**src/rtl/ppu_pkg.sv**
```systemverilog
// Shared PPU definitions: register indices, palette page,
// port state encoding and the palette mirror helper.
package ppu_pkg;

  localparam logic [2:0] REG_STATUS = 3'd2;
  localparam logic [2:0] REG_ADDR   = 3'd6;
  localparam logic [2:0] REG_DATA   = 3'd7;

  localparam logic [5:0] PAL_PAGE = 6'h3F;

  typedef enum logic [1:0] {
    IDLE,
    FETCH,
    CAPTURE,
    WRITE
  } port_state_t;

  // 14/18/1C fold onto 04/08/0C; 10 is left for the
  // palette RAM, which aliases 00/10 on its own.
  function automatic logic [4:0] pal_mirror(
    input logic [4:0] idx
  );
    if (idx[4] && idx[1:0] == 2'b00 && idx[3:2] != 2'b00)
      pal_mirror = {1'b0, idx[3:0]};
    else
      pal_mirror = idx;
  endfunction

endpackage

```
**src/rtl/ppu_vram_port.sv**
```systemverilog
// CPU data port of the PPU: PPUADDR/PPUDATA/PPUSTATUS decode,
// v/t/w, read buffer, VRAM strobes and palette port mux.
module ppu_vram_port
  import ppu_pkg::*;
(
  input  logic        clk,
  input  logic        reset_n,
  input  logic        cpu_cs,
  input  logic        cpu_rw,
  input  logic [2:0]  cpu_reg,
  input  logic [7:0]  cpu_din,
  output logic [7:0]  cpu_dout,
  input  logic        vram_inc32,
  input  logic        render_active,
  input  logic [4:0]  render_pal_idx,
  output logic        busy,
  output logic [13:0] vram_addr,
  output logic [7:0]  vram_wdata,
  output logic        vram_we,
  output logic        vram_re,
  input  logic [7:0]  vram_rdata,
  output logic [4:0]  pal_addr,
  output logic [7:0]  pal_data_in,
  output logic        pal_we,
  input  logic [7:0]  pal_data_out
);

  port_state_t state, state_nx;

  logic [13:0] v, t, fetch_addr, v_inc;
  logic        w;
  logic [7:0]  rd_buf;
  logic [4:0]  pal_wr_addr;
  logic        in_pal, acc_data, wr_addr, rd_stat;

  assign in_pal   = v[13:8] == PAL_PAGE;
  assign acc_data = cpu_cs && cpu_reg == REG_DATA
                 && state == IDLE;
  assign wr_addr  = cpu_cs && cpu_reg == REG_ADDR && !cpu_rw;
  assign rd_stat  = cpu_cs && cpu_reg == REG_STATUS && cpu_rw;
  assign v_inc    = v + (vram_inc32 ? 14'd32 : 14'd1);

  always_ff @(posedge clk or negedge reset_n) begin
    if (!reset_n) state <= IDLE;
    else          state <= state_nx;
  end

  always_comb begin
    state_nx = state;
    unique case (state)
      IDLE: begin
        if (acc_data && cpu_rw)       state_nx = FETCH;
        else if (acc_data && !in_pal) state_nx = WRITE;
      end
      FETCH:   state_nx = CAPTURE;
      CAPTURE: state_nx = IDLE;
      WRITE:   state_nx = IDLE;
      default: state_nx = IDLE;
    endcase
  end

  always_comb begin
    busy      = state != IDLE;
    vram_re   = state == FETCH;
    vram_we   = state == WRITE;
    vram_addr = (state == IDLE) ? v : fetch_addr;
  end

  // A palette write lands one cycle late, after v has moved,
  // so the strobe cycle uses the address latched with it.
  always_comb begin
    if (render_active) pal_addr = render_pal_idx;
    else if (pal_we)   pal_addr = pal_wr_addr;
    else               pal_addr = pal_mirror(v[4:0]);
  end

  always_ff @(posedge clk or negedge reset_n) begin
    if (!reset_n) begin
      v           <= '0;
      t           <= '0;
      w           <= 1'b0;
      rd_buf      <= '0;
      cpu_dout    <= '0;
      vram_wdata  <= '0;
      fetch_addr  <= '0;
      pal_we      <= 1'b0;
      pal_data_in <= '0;
      pal_wr_addr <= '0;
    end else begin
      pal_we <= 1'b0;
      if (rd_stat) w <= 1'b0;
      if (wr_addr) begin
        if (!w) begin
          t[13:8] <= cpu_din[5:0];
          w       <= 1'b1;
        end else begin
          t[7:0] <= cpu_din;
          v      <= {t[13:8], cpu_din};
          w      <= 1'b0;
        end
      end
      if (acc_data) begin
        v <= v_inc;
        unique case (1'b1)
          cpu_rw && in_pal: begin
            cpu_dout   <= pal_data_out;
            fetch_addr <= v & 14'h2FFF;
          end
          cpu_rw && !in_pal: begin
            cpu_dout   <= rd_buf;
            fetch_addr <= v;
          end
          !cpu_rw && in_pal: begin
            pal_we      <= !render_active;
            pal_data_in <= cpu_din;
            pal_wr_addr <= pal_mirror(v[4:0]);
          end
          default: begin
            vram_wdata <= cpu_din;
            fetch_addr <= v;
          end
        endcase
      end
      if (state == CAPTURE) rd_buf <= vram_rdata;
    end
  end

endmodule

```
**config.mk**
```make
export PLATFORM = asap7
export DESIGN_NAME = ppu_vram_port
export DESIGN_NICKNAME = d
export VERILOG_FILES = /design/src/rtl/ppu_pkg.sv /design/src/rtl/ppu_vram_port.sv
export SDC_FILE = /design/constraint.sdc
export NUM_CORES = 1
export LEC_CHECK = 0
export ABC_CLOCK_PERIOD_IN_PS = 300
export BUFFER_PORTS_ARGS = -buffer_cell BUFx2_ASAP7_75t_R
export CORE_ASPECT_RATIO = 0.8
export CORE_MARGIN = 1.5
export CORE_UTILIZATION = 49
export CORNER = TC
export CTS_CLUSTER_SIZE = 12
export DETAILED_ROUTE_END_ITERATION = 10
export HOLD_SLACK_MARGIN = 15.0
export PLACE_DENSITY = 0.74
export RECOVER_POWER = 100
export REMOVE_ABC_BUFFERS = 1
export SYNTH_ARGS = -nofsm -noshare
export SYNTH_HDL_FRONTEND = slang
export SYNTH_SLANG_ARGS = --single-unit
```
**constraint.sdc**
```tcl
# times in ps, capacitances in fF
create_clock -name clk -period 300 [get_ports clk]
set_clock_uncertainty 5 [all_clocks]
set_input_delay 60 -clock clk [delete_from_list [all_inputs] [get_ports clk]]
set_output_delay 60 -clock clk [all_outputs]
set_load 10 [all_outputs]
```
* Word level (Yosys, flattened, before mapping)
Index checks and enable logic that the tools add are counted.
** Operators by class
- $add $sub $neg :: 1
- $mul :: 0
- Div/mod/pow operators :: 0
- Order comparisons :: 0
- Eq/ne operators :: 8
- Shifts and indexed selects :: 0
- Multiplexer cells :: 18
- Bitwise gates (word level) :: 3
- Reduce and logical (&&, ||, !) cells :: 32
** Operators with widths (number)
- two-way mux 14 bit :: 4
- one-hot mux 14 bit (2 select lines) :: 1
- one-hot mux 8 bit (2 select lines) :: 1
- two-way mux 5 bit :: 3
- adder 14 x 6 -> 14 bit :: 1
- logical AND 1 bit :: 13
- AND reduction 2 bit :: 6
- nonzero test 2 bit :: 6
- == test 3 bit (second input constant) :: 2
- == test 6 bit (second input constant) :: 1
- two-way mux 6 bit :: 1
- one-hot mux 2 bit (3 select lines) :: 1
- two-way mux 1 bit :: 5
- == test 2 bit (second input constant) :: 2
- logical NOT 2 bit :: 2
- two-way mux 2 bit :: 2
- == test 3 x 2 -> 1 bit (second input constant) :: 1
- logical NOT 1 bit :: 3
- inequality test 3 bit (second input constant) :: 1
- NOT 1 bit :: 3
- OR reduction 3 bit :: 1
- == test 2 x 1 -> 1 bit (second input constant) :: 1
- OR reduction 2 bit :: 1
** Word-level totals
- Register bits after elaboration :: 75
- Latch bits :: 0
- RAM bits :: 0
- Memory bits (read-only) :: 0
- Memories kept :: 0

* Logic depth before layout (Yosys ltp)
Gate-level depths: netlist of the first run.
- Depth after elaboration :: 7
- Depth in mapped cells :: 7
- Mapped depth without buffers :: 6

* Least setup slack after synthesis of the first run
OpenSTA, ideal clock, no wires.
- Kind :: reg2out
- Start :: register state[1]
- End :: output vram_addr[10]
- Data arrival time :: 238.9 ps
- Required time :: 235.0 ps
- Slack :: -3.9 ps
- Stages on the path, launching flop included :: 5
- Buffers on the path :: 2
- Path through :: DFFASRHQNx1 BUFx6f NAND2x1 BUFx2 OA21x2
** On the way
- Longest elaborated chain between the ends :: 2
** RTL lines
- start: declaration :: RTL line ppu_vram_port.sv:28 : port_state_t state, state_nx;
- start signal: assignment :: RTL line ppu_vram_port.sv:45 : else state <= state_nx;
- logical NOT 2 bit :: RTL line ppu_vram_port.sv:66 : vram_addr = (state == IDLE) ? v : fetch_addr;
- two-way mux 14 bit :: RTL line ppu_vram_port.sv:66
- end: declaration :: RTL line ppu_vram_port.sv:17 : output logic [13:0] vram_addr,
No other way between the ends.

* Worst setup path after layout of the first run
- Start :: register state[0]
- End :: output vram_addr[2]
Same word-level chain as after synthesis.

==> results of run 1 <==
-- cell usage after synthesis, drive strengths merged --
cell / instances / area [µm²]
AND2: 4 / 0.350
AND3: 42 / 3.81
AND4: 4 / 0.408
AND5: 1 / 0.117
AO21: 59 / 5.23
AO22: 4 / 0.525
AO221: 1 / 0.146
AO32: 7 / 0.816
AOI21: 28 / 3.27
AOI211: 1 / 0.175
AOI22: 2 / 0.292
BUF: 27 / 2.78
DFFASRHQN: 75 / 28.4
FA: 1 / 0.204
INV: 65 / 2.86
NAND2: 21 / 1.90
NAND3: 2 / 0.321
NOR2: 26 / 2.27
OA21: 17 / 1.74
OA211: 16 / 1.87
OAI21: 3 / 0.350
OR2: 6 / 0.554
OR3: 21 / 1.85
OR4: 3 / 0.321
OR5: 1 / 0.117
TIEHI: 1 / 0.0437
-- sequential cells by signal, indices dropped and copies added (netlist names) --
name and flops:
vram_wdata 8, fetch_addr 14, w 1, t 6, pal_we 1, state 2, v 14, rd_buf 8
pal_wr_addr 5, pal_data_in 8, cpu_dout 8
-- path summary, 6_finish.rpt --
path                                  start       endpoint  slack [ps]  depth (start not counted)
worst max register to register         v[0]           v[7]           5                          7
worst min-delay path             cpu_din[0]           t[8]          19                          2
max in group asynchronous           reset_n              w         136                          3
worst max-delay path               state[0]   vram_addr[2]         -24                          5
min in group asynchronous           reset_n  fetch_addr[6]          21                          2
worst min register to register  cpu_dout[1]    cpu_dout[1]          53                          1
-- timing repair --
action	4_1_cts	5_1_grt
cloned	1	3
endpoints found under the hold margin	32	3
setup endpoints to repair	21	38
setup buffers	12	11
pin swaps	8	6
hold buffers	11	3
gates resized for setup	67	26
-- power breakdown --
group          total (W)  internal (W)  switching [W]  leakage [nW]
Clock           0.000215      0.000110       0.000104          2.44
Combinational   0.000538      0.000221       0.000317          50.1
Sequential      0.000404      0.000345      0.0000592          12.8
Total            0.00116      0.000677       0.000480          65.3
-- layout make-up --
class                   count  area share (%)
well taps                  72            2.63
multi-input cells         270            34.4
clock inverters             2           0.219
repair buffers            148            17.2
clock buffers              14            2.19
inverters                  65            3.64
tie cells                  75            4.11
flip-flops and latches     75            35.6
-- metal layers --
| layer | GRT usage [%] | vias to the layer above | wire length, µm |
|---|---|---|---|
| M7 | 0 | - | 0 |
| M6 | 0 | 0 | 0 |
| M5 | 2.70 | 0 | 58 |
| M4 | 3.51 | 69 | 186 |
| M3 | 16.7 | 369 | 706 |
| M2 | 19.6 | 2679 | 542 |
| M1 | - | 1821 | - |
-- cells by family (layout without fill, tap and decap cells) --
family,Yosys count,in the layout
adders and majority gates,1,1
buffers and inverters,92,229
AOI/OAI and AO/OA,138,138
and+or+nand+nor,131,131
DFF,75,75
other,1,75
-- per-stage QoR --
stage	setup TNS [ps]	hold slack [ps]	area, µm²
floorplan	-2286	33.8	61.2
global placement	0	52.9	71.9
detailed placement	0	53.2	71.9
CTS	-272	15.3	77.5
global route	-622	15.8	79.8
finish	-405	18.8	79.8
-- worst max-delay path, delay by kind of cell (launching register included) --
family,cells,cell delay (ps)
buffers and inverters,2,49
and+or+nand+nor,2,45
AOI/OAI and AO/OA,1,19
DFF,1,76
==> flow_summary.json, run 1 <==
{
  "area_delta_synth_final_pct": 31.4,
  "insertion_delay_ps": 64,
  "critical_path.startpoint_type": "flop",
  "cpMaxStageDelayCell": "DFFASRHQNx1",
  "wl_um": 1490,
  "drc": 0,
  "wl_per_cell_um": 2.07,
  "final_layout_size_suffix_gt1_share_pct": 35.7,
  "required_ps": 235,
  "crit_top_cell": "NAND2x2",
  "path_clk_slew_ps": 24,
  "cts_buffer_depth": 2,
  "p_total_w": 0.00116,
  "grt_overflow_total": 0,
  "synth-seq-area-share_pct": 46.8,
  "synth_compound_area_share_pct": 23.7,
  "io_buffers": 84,
  "cts_tree": "built",
  "power.leakage_nw": 65.3,
  "synth.ff_latch_count": 75,
  "drt.antenna.violating_nets": 0,
  "dp_slack_ps": 13.3,
  "synth.distinct_cells": 37,
  "final_nets": 683,
  "crit_path_end_kind": "output port",
  "h-tree-depth": 3,
  "setup_slack_ps": -23.7,
  "period_needed_ps": 324,
  "hpwl_um": 1060,
  "synth_comb_area_leader": "compound AO/OA/AOI/OAI gates",
  "hold_viol_final": 0,
  "final_common_cell": "BUFx2",
  "dieWidth_um": 15.4,
  "multi_input_area_um2": 27.5,
  "maxCapViolCount": 0,
  "critPathKind": "flop to output port",
  "synth_fa_ha_area_share_pct": 0.336,
  "dieArea_um2": 200,
  "syn_area_per_cell_um2": 0.139,
  "worstMarginPinSlew_ps": 168,
  "rows": 36,
  "violations": "negative setup slack",
  "die_y_um": 13.0,
  "cts_sinks": 75,
  "synthesis.area_um2": 60.7,
  "synth-simple-area-share_pct": 19.8,
  "via_per_inst": 6.85,
  "path_cells": "NAND2x2 -> BUFx12f -> NAND2x2 -> OA21x2 -> BUFx6f",
  "final_util_pct": 66.1,
  "diodes": 0,
  "dr.first_iter.drc_count": 196,
  "grt_pass1_wl_um": 2240,
  "regArea_um2": 28.4,
  "hold_class": "input pin to flop",
  "dp.cells": 666,
  "cp_max_fo": 7,
  "cts_root_buf": "BUFx4",
  "fin_crit_sh_pct": 108,
  "slew_headroom_pct": 47.5,
  "ir_drop_uv": 4100,
  "yosys_warnings": 1,
  "layout_common_cells": "BUFx2 (80), DFFASRHQNx1 (75), TIEHIx1 (75), INVx1 (63), AO21x1 (53)",
  "arrival_ps": 259,
  "place.gp.congestion": 0.596,
  "vias": 4938,
  "dr.pass1.iters": 4,
  "post_layout_nonfiller_instances": 721,
  "fillers": 639,
  "ios": 85,
  "grt_max_degree": 37,
  "outcome": "complete, but fails checks",
  "grt_use_total_pct": 8.66,
  "fmax_mhz": 3090,
  "max_stage_delay_ps": 76,
  "core-area_um2": 121,
  "start_util_pct": 50.3,
  "rsz0062_at_grt": "yes",
  "cts_buffers": 9,
  "syn-instance-count": 438,
  "grt_pass1_vias": 4490,
  "synthXorXnorAreaFrac_pct": 0,
  "setup_violations": 21,
  "power_density_nw_per_um2": 14500,
  "slew_violations": 0
}
Power figures use the tool's default switching activity.
==> run 2: changes to the inputs <==
--- a/config.mk
+++ b/config.mk
@@ -5,7 +5,7 @@
 export SDC_FILE = /design/constraint.sdc
 export NUM_CORES = 1
 export LEC_CHECK = 0
-export ABC_CLOCK_PERIOD_IN_PS = 300
+export ABC_CLOCK_PERIOD_IN_PS = 280
 export BUFFER_PORTS_ARGS = -buffer_cell BUFx2_ASAP7_75t_R
 export CORE_ASPECT_RATIO = 0.8
 export CORE_MARGIN = 1.5
@@ -14,7 +14,7 @@
 export CTS_CLUSTER_SIZE = 12
 export DETAILED_ROUTE_END_ITERATION = 10
 export HOLD_SLACK_MARGIN = 15.0
-export PLACE_DENSITY = 0.74
+export PLACE_DENSITY = 0.76
 export RECOVER_POWER = 100
 export REMOVE_ABC_BUFFERS = 1
 export SYNTH_ARGS = -nofsm -noshare
==> constraint.sdc (replaced) <==
# times in ps, capacitances in fF
create_clock -name clk -period 280 [get_ports clk]
set_clock_uncertainty 5 [all_clocks]
set_input_delay 56 -clock clk [delete_from_list [all_inputs] [get_ports clk]]
set_output_delay 56 -clock clk [all_outputs]
set_load 10 [all_outputs]
==> flow_summary.json, run 2 (synthesized netlist as in run 1, its figures left out) <==
{
  "setup_violations": 70,
  "m2_length_um": 512,
  "cts_sinks": 75,
  "dr_wl_m3_um": 711,
  "layout_common_cells": "BUFx2 (90), DFFASRHQNx1 (75), TIEHIx1 (75), INVx1 (64), AO21x1 (53)",
  "drt.antenna.violating_nets": 0,
  "rows": 36,
  "r2r_slack_ps": -18,
  "worstMarginPinSlew_ps": 245,
  "drc": 0,
  "setup_slack_ps": -38.8,
  "fin_crit_sh_pct": 114,
  "reg_top3": "fetch_addr (14), v (14)",
  "path_delay_family": "flip-flops",
  "final_layout_size_suffix_gt1_share_pct": 36.1,
  "setup_tns_ps": -1212,
  "wl_per_cell_um": 2.02,
  "power_density_nw_per_um2": 14900,
  "r2r_cells": 8,
  "crit_top_cell": "BUFx6f",
  "critPathKind": "flop to output port",
  "grt_overflow_total": 0,
  "insertion_delay_ps": 65,
  "path_cells": "BUFx6f -> NAND2x2 -> AOI21x1 -> AO21x1 -> OA21x2 -> BUFx6f",
  "fillers": 643,
  "via_per_inst": 6.80,
  "hold_viol_final": 0,
  "post_layout_nonfiller_instances": 731,
  "period_needed_ps": 319,
  "grt_pass1_wl_um": 2250,
  "start_util_pct": 50.3,
  "ir_drop_uv": 3740,
  "multi_input_area_um2": 27.3,
  "p_total_w": 0.00121,
  "final_util_pct": 66.9,
  "dieWidth_um": 15.4,
  "place.gp.congestion": 0.551,
  "io_buffers": 84,
  "cts_buffers": 9,
  "hold_class": "input pin to flop",
  "violations": "negative setup slack",
  "cp_num_cells": 6,
  "final_common_cell": "BUFx2",
  "final_nets": 693,
  "regArea_um2": 28.4,
  "path_clk_slew_ps": 27,
  "h-tree-depth": 3,
  "slew_headroom_pct": 23.4,
  "stdcell_area_um2": 80.8,
  "grt_use_total_pct": 8.71,
  "max_stage_delay_ps": 69,
  "power.leakage_nw": 67.8,
  "crit_path_end_kind": "output port",
  "rr_endpoint": "vram_wdata[6]",
  "cts_tree": "built",
  "outcome": "complete, but fails checks",
  "core-area_um2": 121,
  "dr.pass1.iters": 3,
  "wl_m4_um": 190,
  "diodes": 0,
  "die_y_um": 13.0,
  "crit_end": "pal_addr[4]",
  "required_ps": 219,
  "dr.first_iter.drc_count": 81,
  "arrival_ps": 258,
  "hpwl_um": 1050,
  "vias": 4972,
  "area_delta_synth_final_pct": 33.0,
  "grt_pass1_vias": 4445,
  "placed_area_um2": 73.0,
  "maxCapViolCount": 0,
  "startpoint": "v[3]",
  "cts_buffer_depth": 2,
  "cpMaxStageDelayCell": "DFFASRHQNx1",
  "wl_um": 1480,
  "cp_max_fo": 6,
  "cts_root_buf": "BUFx4",
  "critical_path.startpoint_type": "flop",
  "fmax_mhz": 3140,
  "dieArea_um2": 200,
  "ios": 85,
  "rsz0062_at_grt": "yes",
  "path_buf_inv": 2,
  "slew_violations": 0,
  "reg2reg_from": "state[1]",
  "grt_max_degree": 53,
  "dp.cells": 678
}
==> run 2: cell types whose count changed in the layout (fill, tap and decap cells not counted), moves of 4 or more <==
| cell | before | now |
|---|---|---|
| BUFx2 | 80 | 90 |
| BUFx3 | 40 | 31 |
| BUFx6f | 27 | 31 |
| NAND2x1 | 10 | 14 |
| NAND2x2 | 11 | 7 |
==> run 2: worst min-delay path, stage by stage <==
cell and delay, ps:
BUFx2 15, BUFx2 17, AO21x1 19
==> run 2: stage by stage <==
stage,hold slack [ps],setup WS (ps)
after floorplan,29.8,-97.3
after global placement,52.8,15.3
after global routing,15.1,-47.0
after CTS,17.3,-41.6
final,18.8,-38.8
after detailed placement,53.1,11.1
==> run 2: worst min-delay path by stage <==
| stage | from | end | slack [ps] | cells past startpoint |
|---|---|---|---|---|
| after floorplan | reset_n | cpu_dout[0] | 30 | 0 |
| after global placement | cpu_dout[6] | cpu_dout[6] | 53 | 1 |
| after detailed placement | cpu_dout[1] | cpu_dout[1] | 53 | 1 |
| after CTS | vram_rdata[7] | rd_buf[7] | 17 | 3 |
| after global routing | vram_rdata[3] | rd_buf[3] | 15 | 3 |
| final | vram_rdata[3] | rd_buf[3] | 19 | 3 |
==> run 2: final cells by class <==
cell class,instances,area share [%]
well taps,72,2.60
tie cells,75,4.06
multi-input cells,270,33.8
repair buffers,158,18.8
clock buffers,10,1.23
inverters,65,3.57
clock inverters,6,0.758
flip-flops and latches,75,35.2
==> run 2: power by group <==
| part | internal [W] | total, W | leakage (nW) | switching, W |
|---|---|---|---|---|
| clock network | 0.0000747 | 0.000202 | 1.91 | 0.000127 |
| registers | 0.000370 | 0.000431 | 12.8 | 0.0000614 |
| logic | 0.000235 | 0.000575 | 53.2 | 0.000340 |
| total | 0.000679 | 0.00121 | 67.8 | 0.000528 |
==> run 2: metal layers <==
layer | track usage (%) | vias up | part of all wire, %
M1 | - | 1841 | -
M2 | 20.1 | 2667 | 35
M3 | 16.7 | 399 | 48
M4 | 2.97 | 65 | 13
M5 | 2.89 | 0 | 4.4
M6 | 0 | 0 | 0
M7 | 0 | - | 0
==> run 2: what timing repair did <==
action	in CTS	in global routing
setup buffers	9	5
setup endpoints to repair	22	45
resized for setup	80	25
gates cloned	0	4
hold endpoints to repair	90	4
hold buffers	16	3
pin swaps	9	24
